## src/rtl/breadboard_class_rx.sv

```systemverilog
// Sync, debounce and decode of the active-low breadboard class code into one-hot, pulse and LED hit counters.
// Latency DEBOUNCE_CYCLES+3 cycles, no backpressure; define BREADBOARD_RX_ERR_EN for the sticky illegal-code flag.
module breadboard_class_rx #(
  parameter int DEBOUNCE_CYCLES = 50000
) (
  input  logic       fpga_clk,
  input  logic       rst,
  input  logic [2:0] breadboard_in,
  output logic [2:0] class_onehot,
  output logic       class_valid,
  output logic [5:0] LED,
  output logic       error
);

  localparam int CW = $clog2(DEBOUNCE_CYCLES) + 1;
  localparam logic [CW-1:0] CNT_MAX = CW'(DEBOUNCE_CYCLES - 1);
  localparam logic [CW-1:0] CNT_ONE = CW'(1);

  localparam logic [2:0] CODE_ROCK     = 3'b011;
  localparam logic [2:0] CODE_PAPER    = 3'b101;
  localparam logic [2:0] CODE_SCISSORS = 3'b110;
  localparam logic [2:0] CODE_NONE     = 3'b111;

  logic [2:0]    sync1, sync2, cand, stable;
  logic [CW-1:0] cnt;
  logic [1:0]    rock_hits, paper_hits, scissors_hits;
  logic          commit;

  // A commit happens once the candidate has been stable long enough and differs from the last commit.
  assign commit = (sync2 == cand) && (cnt == CNT_MAX) && (cand != stable);

  always_ff @(posedge fpga_clk) begin
    if (rst) begin
      sync1         <= CODE_NONE;
      sync2         <= CODE_NONE;
      cand          <= CODE_NONE;
      stable        <= CODE_NONE;
      cnt           <= '0;
      class_onehot  <= 3'b000;
      class_valid   <= 1'b0;
      rock_hits     <= 2'd0;
      paper_hits    <= 2'd0;
      scissors_hits <= 2'd0;
    end else begin
      sync1       <= breadboard_in;
      sync2       <= sync1;
      class_valid <= 1'b0;
      if (sync2 != cand) begin
        cand <= sync2;
        cnt  <= '0;
      end else if (cnt < CNT_MAX) begin
        cnt <= cnt + CNT_ONE;
      end
      if (commit) begin
        stable <= cand;
        case (cand)
          CODE_ROCK: begin
            class_onehot <= 3'b001;
            class_valid  <= 1'b1;
            rock_hits    <= rock_hits + 2'd1;
          end
          CODE_PAPER: begin
            class_onehot <= 3'b010;
            class_valid  <= 1'b1;
            paper_hits   <= paper_hits + 2'd1;
          end
          CODE_SCISSORS: begin
            class_onehot  <= 3'b100;
            class_valid   <= 1'b1;
            scissors_hits <= scissors_hits + 2'd1;
          end
          default: class_onehot <= 3'b000;
        endcase
      end
    end
  end

  assign LED = {scissors_hits, paper_hits, rock_hits};

`ifdef BREADBOARD_RX_ERR_EN
  logic err_q;

  always_ff @(posedge fpga_clk) begin
    if (rst) begin
      err_q <= 1'b0;
    end else if (commit && (cand != CODE_ROCK) && (cand != CODE_PAPER) &&
                 (cand != CODE_SCISSORS) && (cand != CODE_NONE)) begin
      err_q <= 1'b1;
    end
  end

  assign error = err_q;
`else
  assign error = 1'b0;
`endif

endmodule
```

## config.mk

```make
export PLATFORM = ihp-sg13g2
export DESIGN_NAME = breadboard_class_rx
export DESIGN_NICKNAME = d
export VERILOG_FILES = /design/src/rtl/breadboard_class_rx.sv
export SDC_FILE = /design/constraint.sdc
export NUM_CORES = 1
export LEC_CHECK = 0
export BUFFER_PORTS_ARGS = -buffer_cell sg13g2_buf_2
export CELL_PAD_IN_SITES_DETAIL_PLACEMENT = 1
export CELL_PAD_IN_SITES_GLOBAL_PLACEMENT = 1
export CORE_ASPECT_RATIO = 0.75
export CORE_MARGIN = 20
export CORE_UTILIZATION = 30
export CTS_BUF_LIST = sg13g2_buf_16
export CTS_CLUSTER_SIZE = 5
export DETAILED_ROUTE_END_ITERATION = 8
export PLACE_DENSITY = 0.58
export SLEW_MARGIN = 10
export SYNTH_ARGS = -nofsm -noshare
export SYNTH_HDL_FRONTEND = slang
export SYNTH_SLANG_ARGS = --single-unit
```

## constraint.sdc

```tcl
create_clock -name fpga_clk -period 2.8 [get_ports fpga_clk]
set_input_delay 0.42 -clock fpga_clk [delete_from_list [all_inputs] [get_ports fpga_clk]]
set_output_delay 0.42 -clock fpga_clk [all_outputs]
set_load 0.05 [all_outputs]
```

### Word level (Yosys, flattened, before mapping)

Cells that the tools add are included.

* register bits: 39
* output and inout port bits: 11
* logic and storage cells: 33
* input port bits: 5

* reduce and logical (&&, ||, !) cells: 8
* bitwise logic cells: 1
* muxes and demuxes: 2
* $add $sub $neg: 4
* $lt $le $gt $ge: 1
* eq/ne operators: 7

Operators with widths (number)
* 17-bit by 1-bit adder with 17-bit output (second input constant): 1
* 17-bit by 16-bit equality test with 1-bit output (second input constant): 1
* 17-bit by 16-bit less-than comparator with 1-bit output (second input constant): 1
* 3-bit case mux with 3 select lines: 1
* 2-bit by 1-bit adder with 2-bit output (second input constant): 3
* 3-bit equality test (second input constant): 2
* 3-bit != test: 2
* 2-bit AND reduction: 3
* 2-bit OR reduction: 2
* 3-bit by 2-bit equality test with 1-bit output (second input constant): 1
* 3-bit equality test: 1
* 3-bit OR reduction: 1
* 1-bit logical AND: 2
* 1-bit 2-to-1 mux: 1
* 1-bit inverter: 1

### Depth between registers and ports, before layout

Gate-level depths: netlist of run 1.

* word-level depth: 5
* mapped depth: 8
* depth with buffers taken out: 5

### Worst setup path after synthesis of run 1

Ideal clock, no wire load.

* kind: input-to-reg
* start point: input rst
* end point: register cnt[1]
* required time: 2.672 ns
* setup slack: 1.607 ns
* arrival: 1.065 ns
* setup time: 0.128 ns
* stages: 5
* path buffers: 2
* path through: buf_1 > or4_1 > buf_1 > or4_1 > o21ai_1

* longest elaborated chain between the ends: 1

Ends and longest elaborated chain
* start, declared: RTL line 7 `input logic rst,`
* 2-bit OR reduction (no source line)
* end signal, assigned: RTL line 52 `cnt <= cnt + CNT_ONE;`
* end, declared: RTL line 25 `logic [CW-1:0] cnt;`

No other way between the ends.
A chain may end at the register's enable or synchronous reset.

### Worst setup path after layout of run 1

* start point: register cnt[11]
* end point: register paper_hits[1]

* longest elaborated chain between the ends: 4

Ends and longest elaborated chain
* 17-bit by 16-bit equality test with 1-bit output: RTL line 30 `assign commit = (sync2 == cand) && (cnt == CNT_MAX) && (cand != stable);`
* 1-bit logical AND (2 in a row): RTL line 30
* 2-bit AND reduction (no source line)
* end signal, assigned: RTL line 65 `paper_hits <= paper_hits + 2'd1;`
* end, declared: RTL line 26 `logic [1:0] rock_hits, paper_hits, scissors_hits;`

No other way between the ends.

==> flow_summary.json, run 1 <==
{
  "fp.dieH_um": 136,
  "drv_cap": 0,
  "wl_metal2_um": 2830,
  "most-common-layout-cells": "dfrbpq_1, tiehi, nor2_1, or2_1",
  "syn_inst": 211,
  "routedWlPerCell_um": 22.0,
  "startpoint_type": "flop",
  "hpwl_um": 4470,
  "grt.total_usage_pct": 3.98,
  "path_common_cell": "or2_1",
  "die_area_um2": 22900,
  "drt_first_pass_iters": 4,
  "rr_endpoint": "paper_hits[1]",
  "drc_errors": 0,
  "crit_chain": "or4_1 > or2_1 > or2_1 > buf_1 > nor4_1 > mux2_1",
  "core.rowCount": 24,
  "cts-buffers-inserted": 9,
  "cp-end-kind": "flop",
  "ys_seq_area_share_pct": 51.7,
  "drt-total-wl_um": 5970,
  "rsz0062_at_grt": "no",
  "setup_viol": 0,
  "via_count": 1487,
  "required_ps": 2840,
  "io_buffers": 14,
  "rr_startpoint": "cnt[11]",
  "grt_overflow": 0,
  "drt-initial-drc-count": 43,
  "io_pins": 16,
  "syn_to_final_growth_pct": 21.0,
  "holdCritPathClass": "flop to flop",
  "cts_resized": 0,
  "fin_ws_ps": 1390,
  "grt_max_degree": 9,
  "critical_path_arrival_ps": 1450,
  "drive_gt1_share_pct": 9.93,
  "slew_violations": 0,
  "reg2reg_slack_ps": 1390,
  "outcome": "finished clean",
  "clock-sinks": 39,
  "p_comb_share_pct": 2.5,
  "pre_cts_slack_ps": 1400,
  "cts_tree": "done",
  "ant_nets": 0,
  "worst_hold_startpoint": "sync1[1]",
  "worstSetupStartpoint": "cnt[11]",
  "peakVddDrop_uv": 1530,
  "syn_area_um2": 3700,
  "cts_root_buf": "buf_16",
  "cts_setup_buffers": 0,
  "wl_metal4_um": 34,
  "layout_min_cycle_time_ps": 1410,
  "cts.htree.levels": 3,
  "swShare_pct": 15.0,
  "slew-limit-headroom_pct": 81.0,
  "avgSynthCellArea_um2": 17.5,
  "dieWidth_um": 168,
  "grt_first_pass_wirelength_um": 9990,
  "critPathKind": "flop to flop",
  "intPower_uw": 1220,
  "core-area_um2": 11600,
  "hold_buffers": 0,
  "cts_buffer_depth": 2,
  "clkPwrFrac_pct": 45.5,
  "hold_end": "sync2[1]",
  "nNetsFinal": 278,
  "dpl_cell_area_um2": 4060,
  "power_switching_uw": 215,
  "critPathMaxStageDelay_ps": 240,
  "ff2ff_path_depth": 6,
  "post-route-period-util_pct": 50.4,
  "grt_pass1_vias": 1682,
  "synth_seq_cells": 39,
  "p_seq_share_pct": 52.0,
  "pwr_density_cell_nw_per_um2": 322,
  "antenna_cells": 0,
  "path_clk_slew_ps": 20,
  "antenna_found_initial": 0,
  "design_area_um2": 4470,
  "worstMarginPinSlew_ps": 477,
  "synth.distinct_cells": 30,
  "tns_ps": 0,
  "leakagePower_uw": 0.442,
  "num_tap_cells": 0,
  "max_freq_mhz": 709,
  "hold_viol_final": 0,
  "gp_congestion": 0.475,
  "clkLatencyLatePin_ps": 160,
  "fin_skew_ps": 2.79,
  "crit_fanout": 8,
  "dr_wl_metal3_um": 3110,
  "drv_fanout": 0,
  "yosysWarnings": 1,
  "viasPerCell": 5.47,
  "cpMaxStageDelayCell": "or4_1",
  "whs_path_depth": 1,
  "start_util_pct": 31.9
}
final cells by class:
type | count | area (µm²)
multi-input cells | 150 | 1610
clock inverters | 1 | 5.44
fillers | 803 | 7110
tie cells | 40 | 290
inverters | 8 | 43.5
repair buffers | 25 | 207
clock buffers | 9 | 408
flip-flops and latches | 39 | 1910
registers in the layout, indices dropped and copies added (netlist names):
register       count
cand               3
class_onehot       3
class_valid        1
cnt               17
paper_hits         2
rock_hits          2
scissors_hits      2
stable             3
sync1              3
sync2              3
worst max-delay path by stage:
stage / depth (start not counted) / to
after floorplan: 5 / cnt[1]
after global placement: 7 / paper_hits[1]
after detailed placement: 6 / paper_hits[1]
after CTS: 6 / paper_hits[1]
after global routing: 4 / cnt[3]
final: 6 / paper_hits[1]
power by group through the flow:
stage	Sequential [µW]	Clock, µW	Combinational, µW
after floorplan	752	0	27.7
after global placement	753	0	34.6
after detailed placement	753	0	34.7
after CTS	748	672	35.0
after global routing	748	692	40.7
final	748	655	35.2
synthesized netlist by cell type (all sizes together):
| library cell | instances | area (µm²) |
|---|---|---|
| nand3 | 6 | 54.4 |
| nor2 | 24 | 178 |
| buf | 12 | 120 |
| nor4 | 8 | 87.1 |
| mux2 | 11 | 200 |
| a21o | 5 | 63.5 |
| nor3 | 11 | 107 |
| inv | 8 | 43.5 |
| nand2 | 5 | 39.9 |
| nand4 | 14 | 152 |
| xor2 | 14 | 203 |
| a21oi | 3 | 32.7 |
| xnor2 | 2 | 29.0 |
| and2 | 7 | 63.5 |
| or2 | 18 | 163 |
| or4 | 5 | 72.6 |
| tiehi | 1 | 7.26 |
| or3 | 1 | 12.7 |
| nor2b | 10 | 90.7 |
| tielo | 1 | 7.26 |
| o21ai | 5 | 45.4 |
| dfrbpq | 39 | 1910 |
| nand3b | 1 | 12.7 |
stage by stage:
stage                     hold slack (ps)  power [µW]  utilization (%)  instances
final                                 278        1440             38.6        272
after global routing                  289        1480             38.6        272
after CTS                             281        1450             38.6        272
after detailed placement              273         788             35.0        262
after global placement                268         788             35.0        262
after floorplan                       266         780                -        249
layer usage:
layer   share of wire [%]  GRT usage [%]
Metal2                 47           8.86
Metal3                 52           7.24
Metal4               0.57              0
Metal5                  0              0
cell families after synthesis:
| group | share of synthesized area [%] |
|---|---|
| other | 0.393 |
| muxes | 5.40 |
| xor gates and xnor gates | 6.28 |
| and+or+nand+nor | 28.0 |
| buffers and inverters | 4.42 |
| AOI/OAI and AO/OA | 3.83 |
| DFF | 51.7 |
worst max-delay path: cells and delay by family (launching register included):
kind                   cells  cell delay [ps]
AND/OR/NAND/NOR            4              740
multiplexers               1              200
flip-flops                 1              200
buffers and inverters      1              160
Note: power is estimated with default switching activity, not from simulation.
==> inputs of run 2 (changes only) <==
- clock period: 2.8 -> 1.3 ns (I/O delays scaled with it)
==> run 2 against run 1 <==
Flip-flop and latch count did not move. Cell count rose by 7.7%. Critical path depth did not move. Core utilization rose by 1.5 points. Global-route usage barely moved. Wire length rose by 3.3%. Maximum frequency rose by 12%. Non-clock buffer count rose by 21. Clock power rose by 110%. Design area rose by 4.0%. Register-to-register slack got worse by 1400 ps. Worst hold slack got worse by 80 ps. Critical path type unchanged.
==> flow_summary.json, run 2 (same netlist as run 1, synthesis figures left out) <==
{
  "reg2reg_slack_ps": 40,
  "rsz0062_at_grt": "yes",
  "critical_path_arrival_ps": 1300,
  "cts-buffers-inserted": 9,
  "fp.dieH_um": 136,
  "io_pins": 16,
  "num_tap_cells": 0,
  "required_ps": 1340,
  "design_area_um2": 4650,
  "cts_tree": "done",
  "drt-total-wl_um": 6170,
  "fin_skew_ps": 3.86,
  "core-area_um2": 11600,
  "drc_errors": 0,
  "die_area_um2": 22900,
  "dpl_cell_area_um2": 4190,
  "ff2ff_path_depth": 6,
  "cts.htree.levels": 3,
  "hpwl_um": 4830,
  "totalPowerFinal_uw": 3100,
  "critPathKind": "flop to flop",
  "outcome": "finished clean",
  "start_util_pct": 31.9,
  "post-route-period-util_pct": 97.0,
  "worst_hold_startpoint": "breadboard_in[1]",
  "fin_ws_ps": 39.5,
  "rr_startpoint": "cnt[10]",
  "largest_reg_flops": 17,
  "grt_overflow": 0,
  "grt_max_degree": 9,
  "slew-limit-headroom_pct": 91.7,
  "crit_fanout": 7,
  "worstMarginPinSlew_ps": 209,
  "clkLatencyLatePin_ps": 160,
  "drt_first_pass_iters": 4,
  "peakVddDrop_uv": 5230,
  "hold_end": "sync1[1]",
  "ant_nets": 0,
  "pre_cts_slack_ps": 13.7,
  "layout_min_cycle_time_ps": 1260,
  "fin_cells": 293,
  "syn_to_final_growth_pct": 25.8,
  "cts_root_buf": "buf_16",
  "drv_cap": 0,
  "rr_endpoint": "scissors_hits[1]",
  "viasPerCell": 5.33,
  "final_util_pct": 40.1,
  "startpoint_type": "flop",
  "grt_pass1_vias": 1715,
  "antenna_cells": 0,
  "regMostFlops": "cnt",
  "path_clk_slew_ps": 20,
  "core.rowCount": 24,
  "pwr_density_cell_nw_per_um2": 666,
  "setup_viol": 0,
  "nNetsFinal": 299,
  "routedWlPerCell_um": 21.1,
  "slew_violations": 0,
  "via_count": 1563,
  "cts_buffer_depth": 2,
  "hold_buffers": 0,
  "gp_congestion": 0.477,
  "drt-initial-drc-count": 62,
  "dieWidth_um": 168,
  "grt.total_usage_pct": 4.01,
  "io_buffers": 14,
  "hold_viol_final": 0,
  "placed_cells": 279,
  "holdCritPathClass": "input port to flop",
  "whs_path_depth": 2,
  "drv_fanout": 0,
  "max_freq_mhz": 793,
  "leakagePower_uw": 0.431,
  "drive_gt1_share_pct": 11.3,
  "antenna_found_initial": 0,
  "clock-sinks": 39,
  "nFillCells": 801,
  "grt_first_pass_wirelength_um": 10200,
  "most-common-layout-cells": "dfrbpq_1, tiehi, buf_1, nor2_1",
  "cp-end-kind": "flop"
}
-- run 2: repair_timing --
| item | 4_1_cts | 5_1_grt |
|---|---|---|
| setup buffers | 0 | 4 |
| gates resized for setup | 0 | 4 |
| hold endpoints to repair | 0 | 0 |
| setup endpoints to repair | 0 | 9 |
-- run 2: worst max path at each step --
stage,from,to,slack [ps]
6_report,cnt[10],scissors_hits[1],40
5_1_grt,cnt[10],scissors_hits[1],-40
4_1_cts,cnt[10],rock_hits[1],20
3_5_place_dp,cnt[10],rock_hits[1],10
3_3_place_gp,cand[1],paper_hits[0],30
2_1_floorplan,cnt[10],rock_hits[1],140
-- run 2: layout make-up --
cell class	instances	area (µm²)	area share (%)
clock buffer	9	408	8.78
tie	40	290	6.24
timing repair buffer	46	365	7.84
sequential	39	1910	41.1
inverter	8	43.5	0.936
multi-input combinational	150	1630	35.0
clock inverter	1	5.44	0.117
-- run 2: layer usage --
layer,track usage (%),vias to the layer above,routed length [µm]
Metal1,-,875,-
Metal2,9.07,684,2950
Metal3,7.21,4,3220
Metal4,0,0,10
Metal5,0,-,0
-- run 2: critical path, cell delays in order, from the launching register on --
cell	delay (ps)
dfrbpq_1	170
or4_1	220
or2_1	130
or2_2	180
buf_1	130
nor3_1	140
mux2_1	180
-- run 2: report_power, final --
| part | internal, µW | switching [µW] |
|---|---|---|
| combinational | 26.7 | 55.5 |
| clock | 1010 | 396 |
| sequential | 1600 | 7.00 |
| total | 2640 | 458 |
-- run 2: stage by stage --
stage	hold slack, ps	setup TNS [ps]
6_report	198	0
5_1_grt	183	-114
4_1_cts	180	0
3_5_place_dp	276	0
3_3_place_gp	269	0
2_1_floorplan	266	0
==> inputs of run 3 (changes only) <==
- CORE_MARGIN: 20 -> unset
==> run 3 against run 2 <==
Cell count rose by 1.0%. Sequential share of layout area fell by 0.29 points. Global-route usage rose by 0.27 points. First-iteration DRC count rose by 48%. Wire length barely moved. Total power barely moved. Via count rose by 1.5%. Largest cell class unchanged. Critical path depth did not move.
==> flow_summary.json, run 3 (same netlist as run 1, synthesis figures left out) <==
{
  "io_pins": 16,
  "hold_viol_final": 0,
  "top_layer": "Metal4",
  "startpoint_type": "flop",
  "hpwl_um": 4810,
  "grt_pass1_vias": 1780,
  "fin_skew_ps": 3.81,
  "cp.buffers_inverters": 1,
  "crit_fanout": 8,
  "cts_buffer_depth": 2,
  "grt_max_degree": 9,
  "io_buffers": 14,
  "final_common_cell": "tiehi",
  "pre_cts_slack_ps": 10.5,
  "largest_reg_flops": 17,
  "slew_violations": 0,
  "critPathKind": "flop to flop",
  "cts_tree": "done",
  "outcome": "finished clean",
  "dpl_cell_area_um2": 4220,
  "setup_viol": 0,
  "drc_errors": 0,
  "rr_startpoint": "cnt[11]",
  "slew-limit-headroom_pct": 89.4,
  "design_area_um2": 4700,
  "fp.dieH_um": 131,
  "cts-buffers-inserted": 9,
  "critical_path_arrival_ps": 1300,
  "leakagePower_uw": 0.456,
  "grt_overflow": 0,
  "cp_top_family": "simple AND/OR/NAND/NOR gates",
  "gp_congestion": 0.457,
  "antenna_cells": 0,
  "grt_first_pass_wirelength_um": 10300,
  "worst_hold_startpoint": "breadboard_in[2]",
  "rsz0062_at_grt": "yes",
  "required_ps": 1340,
  "routedWlPerCell_um": 20.9,
  "via_count": 1587,
  "critPathMaxStageDelay_ps": 230,
  "viasPerCell": 5.36,
  "cts.htree.levels": 3,
  "cpMaxStageDelayCell": "nor4_1",
  "holdCritPathClass": "input port to flop",
  "dr_wl_metal3_um": 3150,
  "drv_cap": 0,
  "pwr_density_cell_nw_per_um2": 659,
  "drt-initial-drc-count": 92,
  "crit_chain": "or4_1 > or2_1 > or2_2 > nor4_1 > buf_2 > a21o_1",
  "start_util_pct": 30.6,
  "clock-sinks": 39,
  "reg2reg_slack_ps": 50,
  "nNetsFinal": 302,
  "peakVddDrop_uv": 6270,
  "max_freq_mhz": 798,
  "worstMarginPinSlew_ps": 266,
  "dieWidth_um": 163,
  "most-common-layout-cells": "tiehi, dfrbpq_1, buf_1, nor2_1, buf_2",
  "cts_root_buf": "buf_16",
  "cp-end-kind": "flop",
  "worstSetupStartpoint": "cnt[11]",
  "clkLatencyLatePin_ps": 160,
  "drv_fanout": 0,
  "die_area_um2": 21400,
  "layout_min_cycle_time_ps": 1250,
  "post-route-period-util_pct": 96.4,
  "num_tap_cells": 0,
  "hold_buffers": 0,
  "antenna_found_initial": 0,
  "core.rowCount": 25,
  "drt_first_pass_iters": 4,
  "wl_metal4_um": 52,
  "path_clk_slew_ps": 20,
  "core-area_um2": 12100,
  "drt-total-wl_um": 6170,
  "regMostFlops": "cnt",
  "ant_nets": 0,
  "final_util_pct": 39.0,
  "drive_gt1_share_pct": 13.9,
  "wl_metal2_um": 2970,
  "grt.total_usage_pct": 4.28,
  "syn_to_final_growth_pct": 27.2,
  "fin_ws_ps": 46.9
}
-- run 3: final cells by class --
cell class,instances,area (µm²)
multi-input cells,150,1650
fillers,864,7360
inverters,8,43.5
clock buffers,9,408
tie cells,40,290
clock inverters,1,5.44
repair buffers,49,388
flip-flops and latches,39,1920
-- run 3: worst register-to-register path, stage delays in order, from the launching register on --
cell      delay [ps]
dfrbpq_1         170
or4_1            220
or2_1            130
or2_2            180
nor4_1           230
buf_2            130
a21o_1            70
-- run 3: per-stage QoR --
stage / TNS [ps] / instances / power [µW] / hold WS [ps]
after floorplan: 0 / 249 / 1680 / 266
after global placement: 0 / 284 / 1700 / 268
after detailed placement: 0 / 284 / 1700 / 271
after CTS: 0 / 294 / 3120 / 190
after global routing: -46.9 / 296 / 3180 / 188
final: 0 / 296 / 3100 / 200
-- run 3: worst paths after layout --
| path | to | cells past startpoint |
|---|---|---|
| max | class_onehot[2] | 6 |
| min | sync1[2] | 2 |
| max reg2reg | class_onehot[2] | 6 |
| min reg2reg | sync2[2] | 1 |
-- run 3: power breakdown --
| part | switching (µW) | internal (µW) | total [µW] |
|---|---|---|---|
| Combinational | 57.0 | 27.9 | 84.9 |
| Sequential | 7.38 | 1610 | 1610 |
| Clock | 393 | 1010 | 1400 |
| Total | 457 | 2640 | 3100 |
-- run 3: routing by layer --
metal	vias up	track usage, %
Metal1	885	-
Metal2	694	9.44
Metal3	8	7.80
Metal4	0	0
Metal5	-	0
-- run 3: timing repair --
| action | in CTS | in global routing |
|---|---|---|
| setup buffers | 0 | 2 |
| resized for setup | 0 | 12 |
| setup endpoints to repair | 0 | 11 |
